File: config.mk
export PLATFORM = ihp-sg13g2
export DESIGN_NAME = pio_out_fifo
export DESIGN_NICKNAME = d
export VERILOG_FILES = /design/src/rtl/pio_out_fifo.sv
export SDC_FILE = /design/constraint.sdc
export NUM_CORES = 1
export LEC_CHECK = 0
export ABC_AREA = 1
export ABC_CLOCK_PERIOD_IN_PS = 1400
export BUFFER_PORTS_ARGS = -buffer_cell sg13g2_buf_2
export CORE_MARGIN = 20
export CORE_UTILIZATION = 35
export CTS_BUF_LIST = sg13g2_buf_4 sg13g2_buf_8
export DETAILED_ROUTE_END_ITERATION = 8
export PLACE_DENSITY = 0.5
export SYNTH_ARGS = -nofsm -noshare
export SYNTH_HDL_FRONTEND = slang
export SYNTH_SLANG_ARGS = --single-unit
File: constraint.sdc
create_clock -name clk -period 1.4 [get_ports clk]
set_input_delay 0.28 -clock clk [delete_from_list [all_inputs] [get_ports clk]]
set_output_delay 0.28 -clock clk [all_outputs]
set_load 0.005 [all_outputs]
File: src/rtl/pio_out_fifo.sv
// Output-side FIFO for the PIO block: registered head word, count-based full/empty,
// flush, and a sticky flag for writers that drop or change a stalled word.
module pio_out_fifo #(
  parameter int WIDTH = 8,
  parameter int DEPTH = 4
) (
  input  logic                         clk,
  input  logic                         rst,
  input  logic [WIDTH-1:0]             in_data,
  input  logic                         in_valid,
  output logic                         in_ready,
  input  logic                         flush,
  output logic [WIDTH-1:0]             out_data,
  output logic                         out_valid,
  input  logic                         out_ready,
  output logic [$clog2(DEPTH+1)-1:0]   count,
  output logic                         hold_err
);

  localparam int AW = $clog2(DEPTH);
  localparam int CW = $clog2(DEPTH + 1);
  localparam logic [CW-1:0] FULL_CNT = CW'(DEPTH);

  logic [WIDTH-1:0] mem_q [DEPTH];
  logic [WIDTH-1:0] mem_d [DEPTH];
  logic [AW-1:0]    wr_ptr_q, wr_ptr_d;
  logic [AW-1:0]    rd_ptr_q, rd_ptr_d;
  logic [CW-1:0]    count_q, count_d;
  logic             hold_err_q, hold_err_d;
  logic             stall_q, stall_d;
  logic [WIDTH-1:0] stall_data_q, stall_data_d;
  logic             wr_en, rd_en;

  // in_ready looks only at the stored count, so a full queue never takes a word
  // even when the reader frees a slot on the same edge.
  assign in_ready  = (count_q != FULL_CNT);
  assign out_valid = (count_q != '0);
  assign out_data  = out_valid ? mem_q[rd_ptr_q] : '0;
  assign count     = count_q;
  assign hold_err  = hold_err_q;

  assign wr_en = in_valid & in_ready & ~flush;
  assign rd_en = out_valid & out_ready & ~flush;

  always_comb begin
    mem_d = mem_q;
    if (wr_en) mem_d[wr_ptr_q] = in_data;
  end

  always_comb begin
    wr_ptr_d     = wr_ptr_q;
    rd_ptr_d     = rd_ptr_q;
    count_d      = count_q;
    hold_err_d   = hold_err_q;
    stall_d      = in_valid & ~in_ready;
    stall_data_d = in_data;

    // A stalled word must be re-offered unchanged on the following edge.
    if (stall_q && (!in_valid || (in_data != stall_data_q))) hold_err_d = 1'b1;

    if (wr_en) wr_ptr_d = wr_ptr_q + 1'b1;
    if (rd_en) rd_ptr_d = rd_ptr_q + 1'b1;

    case ({wr_en, rd_en})
      2'b10:   count_d = count_q + 1'b1;
      2'b01:   count_d = count_q - 1'b1;
      default: count_d = count_q;
    endcase

    if (flush) begin
      wr_ptr_d   = '0;
      rd_ptr_d   = '0;
      count_d    = '0;
      hold_err_d = 1'b0;
      stall_d    = 1'b0;
    end
  end

  // Storage is not reset; out_data masking keeps stale entries invisible.
  always_ff @(posedge clk) begin
    mem_q <= mem_d;
  end

  always_ff @(posedge clk) begin
    if (!rst) begin
      wr_ptr_q     <= '0;
      rd_ptr_q     <= '0;
      count_q      <= '0;
      hold_err_q   <= 1'b0;
      stall_q      <= 1'b0;
      stall_data_q <= '0;
    end else begin
      wr_ptr_q     <= wr_ptr_d;
      rd_ptr_q     <= rd_ptr_d;
      count_q      <= count_d;
      hold_err_q   <= hold_err_d;
      stall_q      <= stall_d;
      stall_data_q <= stall_data_d;
    end
  end

endmodule

; ---- Word-level counts from Yosys, hierarchy flattened
; Index checks and enable logic that the tools add are counted.
[word_totals]
inputBits = 13
elab_cells = 46
ff_bits = 49
out_inout_bits = 14
[op_classes]
n_reduce_logical = 7
bitwise = 10
muxes = 8
add_sub_neg = 4
order_cmp = 3
eq_ne = 4
[op_table]
columns = cell, n
row1 = 32-bit bitwise mux, 1
row2 = 8-bit two-way mux, 4
row3 = 8-bit binary-select mux with 2-bit select, 1
row4 = 8-bit demux with 2-bit select, 1
row5 = 8-bit inequality test, 1
row6 = "3-bit >= comparator, second input constant", 2
row7 = 2-bit inverter with 3-bit output, 2
row8 = 3-bit case mux with 2 select lines, 1
row9 = 1-bit bitwise AND, 5
row10 = "2-bit by 1-bit adder with 2-bit output, second input constant", 2
row11 = "3-bit by 1-bit adder with 3-bit output, second input constant", 1
row12 = "3-bit by 1-bit less-than comparator with 1-bit output, second input constant", 1
row13 = "3-bit inequality test, second input constant", 1
row14 = 1-bit inverter, 3
row15 = 3-bit nonzero test, 1
row16 = "3-bit by 1-bit subtractor with 3-bit output, second input constant", 1
row17 = "2-bit by 1-bit == test with 1-bit output, second input constant", 1
row18 = "2-bit == test, second input constant", 1
row19 = 1-bit logical AND, 2
row20 = 2-bit nonzero test, 1
row21 = 2-bit OR reduction, 1
row22 = 1-bit zero test, 1
row23 = 1-bit logical OR, 1

; ---- Longest topological paths before layout
; Gate-level depths: netlist (run 1).
[logic_depth]
depth_word = 6
depth_mapped = 10
depth_no_buf = 9

; ---- Least setup slack after synthesis (run 1)
; OpenSTA, ideal clock, no wires.
[synth_timing]
path_type = register -> output
start = register rd_ptr_q[0]
end = output port out_data[6]
stages_incl_launch_ff = 7
n_path_buf = 2
t_required_ns = 1.120
t_arrival_ns = 0.742
path_slack_ns = 0.378
cell_sequence = dfrbpq_1 buf_2 inv_1 buf_1 a21oi_1 o21ai_1 a21oi_1
[synth_via]
elab_chain_len = 5
[synth_lines]
columns = element, line
row1 = start: declaration, 27  ; logic [AW-1:0] rd_ptr_q, rd_ptr_d;
row2 = start signal: assignment, 94  ; rd_ptr_q <= rd_ptr_d;
row3 = 2-bit inverter with 3-bit output (implied by the code), 38  ; assign out_data = out_valid ? mem_q[rd_ptr_q] : '0;
row4 = 8-bit binary-select mux with 2-bit select, 38
row5 = 8-bit two-way mux (implied by the code) (2 in a row), 38
row6 = 8-bit two-way mux, 38
row7 = end: declaration, 13  ; output logic [WIDTH-1:0] out_data,
; No other way between the ends. The select of a mux whose other input is x is not followed.

; ---- Worst setup path after layout (run 1)
; Ends and elaborated chain as after synthesis.

==> flow_metrics.env, run 1 <==
export IMPL_synth_seq_cells=49
export IMPL_cp_required_ns=1.12
export IMPL_placed_area_um2=4930
export IMPL_dr_total_vias=1921
export IMPL_grt_pass1_vias=2036
export IMPL_hold_violations=0
export IMPL_grt_max_degree=9
export IMPL_utilization_pct=43.6
export IMPL_gp_congestion=0.489
export IMPL_power_density_nw_per_um2=558
export IMPL_crit_arrival_ns=1.00
export IMPL_period_share_pct=91.7
export IMPL_clockRootBuffer="buf_4"
export IMPL_core_area_um2=11700
export IMPL_reg2reg_depth=9
export IMPL_post_drt_wl_per_cell_um=20.1
export IMPL_grt_first_pass_wirelength_um=12100
export IMPL_setup_viol=0
export IMPL_busiest_layer="Metal2"
export IMPL_layout_nets=388
export IMPL_worstSetupEndpointType="output pin"
export IMPL_drv_fanout=0
export IMPL_antenna_left=0
export IMPL_nWellTaps=0
export IMPL_first_pass_iters=4
export IMPL_clock_skew_ns=0.00450
export IMPL_fmax_mhz=779
export IMPL_vias_per_cell=5.06
export IMPL_dp_cells=364
export IMPL_postRouteWirelength_um=7630
export IMPL_pin_count=27
export IMPL_whs_path_depth=3
export IMPL_rows=28
export IMPL_route_metal3_wl_um=3500
export IMPL_track_usage_pct=4.89
export IMPL_final_cell_mix="nand2_1, dfrbpq_1, tiehi"
export IMPL_die_x_um=151
export IMPL_cts_buffers=9
export IMPL_die_h_um=151
export IMPL_drtIter0Drc=56
export IMPL_drcViolationCount=0
export IMPL_use_metal2_pct=11.5
export IMPL_ys_warn_count=1
export IMPL_crit_fanout=8
export IMPL_netlist_instances=283
export IMPL_setup_tns_final_ns=0
export IMPL_start_util_pct=36.9
export IMPL_clock_latency_ns=0.23
export IMPL_hp_class="in2reg"
export IMPL_path_class="reg2out"
export IMPL_drive_gt1_share_pct=12.9
export IMPL_layout_commonest_cell="nand2_1"
export IMPL_overflow=0
export IMPL_rsz0062_at_grt="false"
export IMPL_max_vdd_ir_drop_v=0.0115
export IMPL_status="completed"
export IMPL_syn_area_um2=4330
export IMPL_slew_violations=0
export IMPL_port_buffers=26
export IMPL_yosys_cell_types_count=21
export IMPL_total_power_w=0.00285
export IMPL_post_route_cell_area_um2=5110
export IMPL_cts_htree_levels=3
export IMPL_postCtsHoldBufs=0
export IMPL_worst_slew_pin_slew_ns=0.214
export IMPL_antenna_found_initial=0
export IMPL_clock_sinks=49
export IMPL_cts_reportedPaths_clkPinSlew_ns=0.05
export IMPL_cp_start_kind="register"
export IMPL_area_growth_syn_to_layout_pct=18.2
export IMPL_use_metal3_pct=8.38
export IMPL_cts_buffer_depth=2
export IMPL_maxSlewHeadroom_pct=91.4
export IMPL_grt_metal4_usage_pct=0
export IMPL_hpwl_um=5960
export IMPL_die_area_um2=22900
export IMPL_drv_cap=0
export IMPL_n_antenna_cell=0
export IMPL_syn_avg_cell_area_um2=15.3
export IMPL_wl_metal4_um=82
export IMPL_metal2Wirelength_um=4050
export IMPL_yosysSeqAreaShare_pct=55.5
export IMPL_instances_no_fill=380
export IMPL_min_period_ns=1.28
export IMPL_leakage_nw=424
export IMPL_cts_tree="done"
==> critical path, stage by stage, from the launching register on <==
cell and delay, ns:
dfrbpq_1 0.20, inv_2 0.08, buf_2 0.12, buf_2 0.10, o21ai_1 0.10, a21oi_1 0.08, buf_2 0.09
==> cell families after synthesis <==
group	synth area share (%)
buffers and inverters	7.42
other	0.168
xor gates and xnor gates	1.68
DFF	55.5
AOI/OAI and AO/OA	13.4
and+or+nand+nor	21.8
==> timing repair <==
action,CTS,global route
setup buffers,0,0
endpoints found under the setup margin,3,3
cloned,0,0
resized for setup,3,3
==> final timing paths <==
path	from	end	slack (ns)
max	rd_ptr_q[0]	out_data[6]	0.12
min	in_data[0]	stall_data_q[0]	0.19
max reg2reg	count[0]	mem_q[22]	0.20
min reg2reg	mem_q[31]	mem_q[31]	0.29
==> sequential cells by signal, summed over array words and instances (netlist names) <==
name	cells
count	3
hold_err	1
mem_q	32
stall_data_q	8
wr_ptr_q	2
rd_ptr_q	2
stall_q	1
==> report_power, final <==
part | switching (W) | internal, W
logic | 0.000112 | 0.0000950
clock network | 0.000318 | 0.000252
registers | 0.0000366 | 0.00204
total | 0.000467 | 0.00238
==> final cells by class <==
class | count | area (µm²)
Multi-Input combinational cell | 184 | 1600
Clock inverter | 7 | 38.1
Fill cell | 774 | 6620
Tie cell | 49 | 356
Sequential cell | 49 | 2400
Inverter | 38 | 216
Timing Repair Buffer | 44 | 374
Clock buffer | 9 | 131
==> layer usage <==
metal | vias to the layer above | share of wire, %
Metal1 | 1080 | -
Metal5 | - | 0
Metal2 | 824 | 53
Metal3 | 17 | 46
Metal4 | 0 | 1.1
==> synth_stat cells <==
| library cell | count | area, µm² |
|---|---|---|
| nand2_1 | 58 | 421 |
| dfrbpq_1 | 49 | 2400 |
| o21ai_1 | 44 | 399 |
| inv_1 | 37 | 201 |
| a21oi_1 | 20 | 181 |
| nand2b_1 | 17 | 154 |
| nand3_1 | 15 | 136 |
| nor2_1 | 6 | 43.5 |
| nor3_1 | 6 | 54.4 |
| buf_2 | 5 | 45.4 |
| xor2_1 | 5 | 72.6 |
| buf_1 | 4 | 29.0 |
| nand2_2 | 4 | 43.5 |
| nor2_2 | 3 | 32.7 |
| nor2b_1 | 3 | 27.2 |
| nand4_1 | 2 | 21.8 |
| and2_1 | 1 | 9.07 |
| buf_4 | 1 | 14.5 |
| buf_8 | 1 | 23.6 |
| inv_2 | 1 | 7.26 |
| tiehi | 1 | 7.26 |
==> through the flow <==
step	hold slack (ns)	setup WS (ns)
finish	0.188	0.116
global route	0.170	0.00470
CTS	0.174	0.0605
detailed placement	0.279	0.213
global placement	0.276	0.212
floorplan	0.265	0.378
No activity file was read; power rests on OpenSTA's default activity.
==> inputs of run 2 (changes only) <==
- CORE_ASPECT_RATIO: default -> 2
- CORE_MARGIN: 20 -> 25
==> flow_metrics.env, run 2 (synthesis gave the netlist of run 1 again) <==
export IMPL_postCtsSetupRepairBufs=0
export IMPL_path_delay_family="buffers and inverters"
export IMPL_fmax_mhz=777
export IMPL_wl_metal4_um=145
export IMPL_clock_latency_ns=0.18
export IMPL_period_share_pct=91.9
export IMPL_antenna_left=0
export IMPL_reg2reg_to="mem_q[2]"
export IMPL_drtIter0Drc=54
export IMPL_whs_path_depth=3
export IMPL_status="completed"
export IMPL_drv_cap=0
export IMPL_grt_pass1_vias=1870
export IMPL_drv_fanout=0
export IMPL_crit_arrival_ns=1.01
export IMPL_hp_class="in2reg"
export IMPL_min_delay_worst_endpoint="stall_data_q[5]"
export IMPL_total_power_w=0.00316
export IMPL_cts_buffers=9
export IMPL_critPathMostFrequentCell="buf_2"
export IMPL_pin_count=27
export IMPL_cp_required_ns=1.12
export IMPL_die_x_um=129
export IMPL_track_usage_pct=4.80
export IMPL_drive_gt1_share_pct=12.9
export IMPL_final_cell_mix="nand2_1, dfrbpq_1, tiehi"
export IMPL_setup_viol=0
export IMPL_min_period_ns=1.29
export IMPL_drcViolationCount=0
export IMPL_maxSlewHeadroom_pct=92.2
export IMPL_reg2reg_depth=9
export IMPL_layout_nets=389
export IMPL_dr_total_vias=1913
export IMPL_setup_tns_final_ns=0
export IMPL_largest_reg_flops=32
export IMPL_antenna_found_initial=0
export IMPL_die_area_um2=26600
export IMPL_first_pass_iters=4
export IMPL_path_buf_inv=5
export IMPL_reg2reg_from="count[1]"
export IMPL_overflow=0
export IMPL_max_vdd_ir_drop_v=0.00581
export IMPL_vias_per_cell=5.02
export IMPL_cp_start_kind="register"
export IMPL_core_area_um2=12100
export IMPL_cts_htree_levels=3
export IMPL_grt_first_pass_wirelength_um=13100
export IMPL_hpwl_um=6960
export IMPL_post_drt_wl_per_cell_um=22.5
export IMPL_crit_fanout=8
export IMPL_metal2Wirelength_um=5370
export IMPL_path_cells="inv_1 > buf_8 > buf_2 > buf_2 > o21ai_1 > a21oi_1 > buf_2"
export IMPL_nWellTaps=0
export IMPL_layout_commonest_cell="nand2_1"
export IMPL_leakage_nw=441
export IMPL_rsz0062_at_grt="false"
export IMPL_area_growth_syn_to_layout_pct=20.5
export IMPL_n_antenna_cell=0
export IMPL_power_density_nw_per_um2=606
export IMPL_worst_slew_pin_slew_ns=0.195
export IMPL_clockRootBuffer="buf_8"
export IMPL_grt_max_degree=9
export IMPL_worstSetupEndpointType="output pin"
export IMPL_clock_sinks=49
export IMPL_port_buffers=26
export IMPL_hold_violations=0
export IMPL_rows=41
export IMPL_start_util_pct=35.9
export IMPL_gp_congestion=0.512
export IMPL_clock_skew_ns=0.00357
export IMPL_route_metal3_wl_um=3080
export IMPL_slew_violations=0
export IMPL_rrSetupSlack_ns=0.20
export IMPL_hold_path_startpoint="in_data[5]"
export IMPL_path_class="reg2out"
export IMPL_cpPeakStageDelay_ns=0.18
export IMPL_cts_reportedPaths_clkPinSlew_ns=0.03
export IMPL_postRouteWirelength_um=8590
export IMPL_crit_slowest_cell="dfrbpq_1"
export IMPL_cts_buffer_depth=2
export IMPL_regMostFlops="mem_q"
export IMPL_cts_tree="done"
export IMPL_die_h_um=207
## run 2: changes by cell type in the layout (fill, tap and decap cells not counted), sizes merged
| cell | change |
|---|---|
| buf | +1 |
## run 2: layout make-up
| class | count | area [µm²] |
|---|---|---|
| Fill cell | 786 | 6840 |
| Multi-Input combinational cell | 184 | 1600 |
| Sequential cell | 49 | 2400 |
| Clock inverter | 7 | 38.1 |
| Timing Repair Buffer | 45 | 397 |
| Tie cell | 49 | 356 |
| Inverter | 38 | 210 |
| Clock buffer | 9 | 212 |
## run 2: tightest hold or removal path: stages
cell,delay (ns)
buf_2,0.06
nand2_1,0.03
inv_1,0.02
## run 2: worst max path at each step
stage	startpoint	endpoint	slack, ns	cells past startpoint
final	rd_ptr_q[0]	out_data[2]	0.11	7
after global routing	rd_ptr_q[0]	out_data[2]	0.004	7
after CTS	count[1]	out_data[0]	0.06	5
after detailed placement	count[1]	mem_q[2]	0.19	9
after global placement	count[1]	mem_q[2]	0.19	9
after floorplan	rd_ptr_q[0]	out_data[6]	0.38	6
## run 2: metal layers
layer	track usage [%]	share of wire (%)
Metal2	13.9	62
Metal3	6.14	36
Metal4	0	1.7
Metal5	0	0
## run 2: stage by stage
| stage | hold slack (ns) | cells | worst slack, ns | area, µm² | utilization [%] |
|---|---|---|---|---|---|
| finish | 0.249 | 381 | 0.114 | 5210 | 43.2 |
| global route | 0.238 | 381 | 0.00370 | 5210 | 43.2 |
| CTS | 0.235 | 381 | 0.0607 | 5210 | 43.2 |
| detailed placement | 0.280 | 365 | 0.188 | 4960 | 41.1 |
| global placement | 0.274 | 365 | 0.189 | 4960 | 41.1 |
| floorplan | 0.265 | 331 | 0.378 | 4670 | - |
## run 2: timing repair
action | CTS | global route
hold buffers | 0 | 0
setup endpoints to repair | 0 | 8
gates resized for setup | 0 | 3
## run 2: where the power goes
part	internal, W	switching [W]	total, W
clock network	0.000488	0.000368	0.000857
registers	0.00205	0.0000408	0.00209
logic	0.0000952	0.000118	0.000213
==> inputs of run 3 (changes only) <==
- ABC_AREA: 1 -> default
- PLACE_DENSITY: 0.5 -> 0.51
==> flow_metrics.env, run 3 <==
export IMPL_clock_sinks=49
export IMPL_grt_pass1_vias=1664
export IMPL_layout_nets=277
export IMPL_nWellTaps=0
export IMPL_grt_metal4_usage_pct=0.0177
export IMPL_start_util_pct=36.0
export IMPL_power_density_nw_per_um2=629
export IMPL_synthDominantCellAreaShare_pct=57.8
export IMPL_yosysTopAreaCell="dfrbpq_1"
export IMPL_path_class="reg2out"
export IMPL_n_antenna_cell=0
export IMPL_cts_reportedPaths_clkPinSlew_ns=0.03
export IMPL_status="completed"
export IMPL_fmax_mhz=779
export IMPL_pin_count=27
export IMPL_ys_warn_count=1
export IMPL_synth_seq_cells=49
export IMPL_netlist_instances=173
export IMPL_hold_violations=0
export IMPL_gp_congestion=0.502
export IMPL_use_metal3_pct=6.37
export IMPL_total_power_w=0.00319
export IMPL_clock_skew_ns=0.00178
export IMPL_die_h_um=204
export IMPL_wl_metal4_um=190
export IMPL_period_share_pct=91.7
export IMPL_core_area_um2=11500
export IMPL_yosysSeqAreaShare_pct=57.8
export IMPL_cts_htree_levels=3
export IMPL_clockRootBuffer="buf_8"
export IMPL_port_buffers=26
export IMPL_maxSlewHeadroom_pct=91.4
export IMPL_rows=40
export IMPL_syn_avg_cell_area_um2=24.0
export IMPL_first_pass_iters=4
export IMPL_seq_power_share_pct=66.2
export IMPL_crit_fanout=8
export IMPL_overflow=0
export IMPL_crit_arrival_ns=1.00
export IMPL_worst_slew_pin_slew_ns=0.216
export IMPL_drv_fanout=0
export IMPL_drv_cap=0
export IMPL_cts_buffers=9
export IMPL_grt_first_pass_wirelength_um=11700
export IMPL_area_growth_syn_to_layout_pct=22.2
export IMPL_postCtsHoldBufs=0
export IMPL_metal2Wirelength_um=4340
export IMPL_ctsResizeCount=0
export IMPL_vias_per_cell=5.43
export IMPL_path_cells="buf_4 > mux4_1 > and2_1 > buf_2"
export IMPL_yosys_cell_types_count=28
export IMPL_cp_required_ns=1.12
export IMPL_track_usage_pct=4.41
export IMPL_swShare_pct=15.6
export IMPL_min_period_ns=1.28
export IMPL_drcViolationCount=0
export IMPL_antenna_found_initial=0
export IMPL_dr_total_vias=1460
export IMPL_crit_slowest_cell="mux4_1"
export IMPL_max_vdd_ir_drop_v=0.00374
export IMPL_path_buf_inv=2
export IMPL_use_metal2_pct=11.8
export IMPL_cpPeakStageDelay_ns=0.27
export IMPL_synth_top_flop_cell="dfrbpq_1"
export IMPL_postRouteWirelength_um=7610
export IMPL_leakage_nw=426
export IMPL_setup_viol=0
export IMPL_clkPwrFrac_pct=26.7
export IMPL_postCtsSetupRepairBufs=0
export IMPL_final_cell_mix="dfrbpq_1, tiehi, mux2_1"
export IMPL_slew_violations=0
export IMPL_hpwl_um=5770
export IMPL_cts_buffer_depth=2
export IMPL_drtIter0Drc=38
export IMPL_worstSetupEndpointType="output pin"
export IMPL_rrSetupSlack_ns=0.25
export IMPL_regMostFlops="mem_q"
export IMPL_cts_tree="done"
export IMPL_synthTopCellsByArea="dfrbpq_1, mux2_1, mux4_1"
export IMPL_die_area_um2=25900
export IMPL_syn_area_um2=4150
export IMPL_synth_most_common_cell="dfrbpq_1"
export IMPL_p_comb_share_pct=7.1
export IMPL_hp_class="reg2reg"
export IMPL_synthTopCellsByCount="dfrbpq_1, mux2_1, and2_1, mux4_1, xnor2_1"
export IMPL_cp_start_kind="register"
export IMPL_p_int_w=0.00269
export IMPL_setup_tns_final_ns=0
export IMPL_rsz0062_at_grt="false"
export IMPL_busiest_layer="Metal2"
export IMPL_grt_max_degree=9
export IMPL_drive_gt1_share_pct=16.4
export IMPL_die_x_um=127
export IMPL_antenna_left=0
export IMPL_clock_latency_ns=0.18
export IMPL_post_drt_wl_per_cell_um=28.3
export IMPL_path_delay_family="buffers and inverters"
export IMPL_largest_reg_flops=32
export IMPL_switchingPower_w=0.000498
export IMPL_route_metal3_wl_um=3080
run 3: worst register-to-register path, delay by kind of cell (launching register included):
family	cells	stage delay, ns
AND/OR/NAND/NOR	2	0.26
flip-flops	1	0.19
buffers and inverters	1	0.17
AO/OA/AOI/OAI	1	0.21
multiplexers	1	0.20
run 3: final timing paths:
| path | from | to | depth (start not counted) |
|---|---|---|---|
| max | rd_ptr_q[0] | out_data[0] | 4 |
| min | stall_q | hold_err | 2 |
| max reg2reg | count[2] | mem_q[27] | 5 |
| min reg2reg | stall_q | hold_err | 2 |
run 3: metal layers:
metal | part of all wire, % | up-vias
Metal1 | - | 798
Metal2 | 57 | 642
Metal3 | 40 | 20
Metal4 | 2.5 | 0
Metal5 | 0 | -
run 3: cells by family after synthesis:
logic type / count (synthesis) / synth area share (%)
XOR/XNOR: 11 / 3.85
flip-flops: 49 / 57.8
other: 1 / 0.175
AND/OR/NAND/NOR: 47 / 11.4
AO/OA/AOI/OAI: 11 / 2.75
buffers and inverters: 13 / 2.23
multiplexers: 41 / 21.8
run 3: power groups by stage:
stage	Sequential (W)	Combinational [W]	Clock [W]
2_1_floorplan	0.00211	0.000166	0
3_3_place_gp	0.00213	0.000226	0
3_5_place_dp	0.00213	0.000227	0
4_1_cts	0.00212	0.000229	0.000876
5_1_grt	0.00212	0.000252	0.000929
6_report	0.00211	0.000225	0.000852
run 3: per-stage QoR:
| stage | hold slack (ns) | util [%] | std cells | setup WS [ns] | cell area, µm² |
|---|---|---|---|---|---|
| CTS | 0.292 | 43.9 | 269 | 0.0761 | 5070 |
| detailed placement | 0.290 | 41.8 | 253 | 0.154 | 4820 |
| global placement | 0.292 | 41.8 | 253 | 0.164 | 4820 |
| global route | 0.293 | 43.9 | 269 | 0.0363 | 5070 |
| floorplan | 0.268 | - | 221 | 0.221 | 4500 |
| finish | 0.292 | 43.9 | 269 | 0.117 | 5070 |
run 3: layout make-up:
cell class              instances  area [µm²]
clock buffers                   9         212
fillers                       701        6470
tie cells                      49         356
inverters                       5        27.2
flip-flops and latches         49        2400
clock inverters                 7        38.1
multi-input cells             110        1650
repair buffers                 40         388
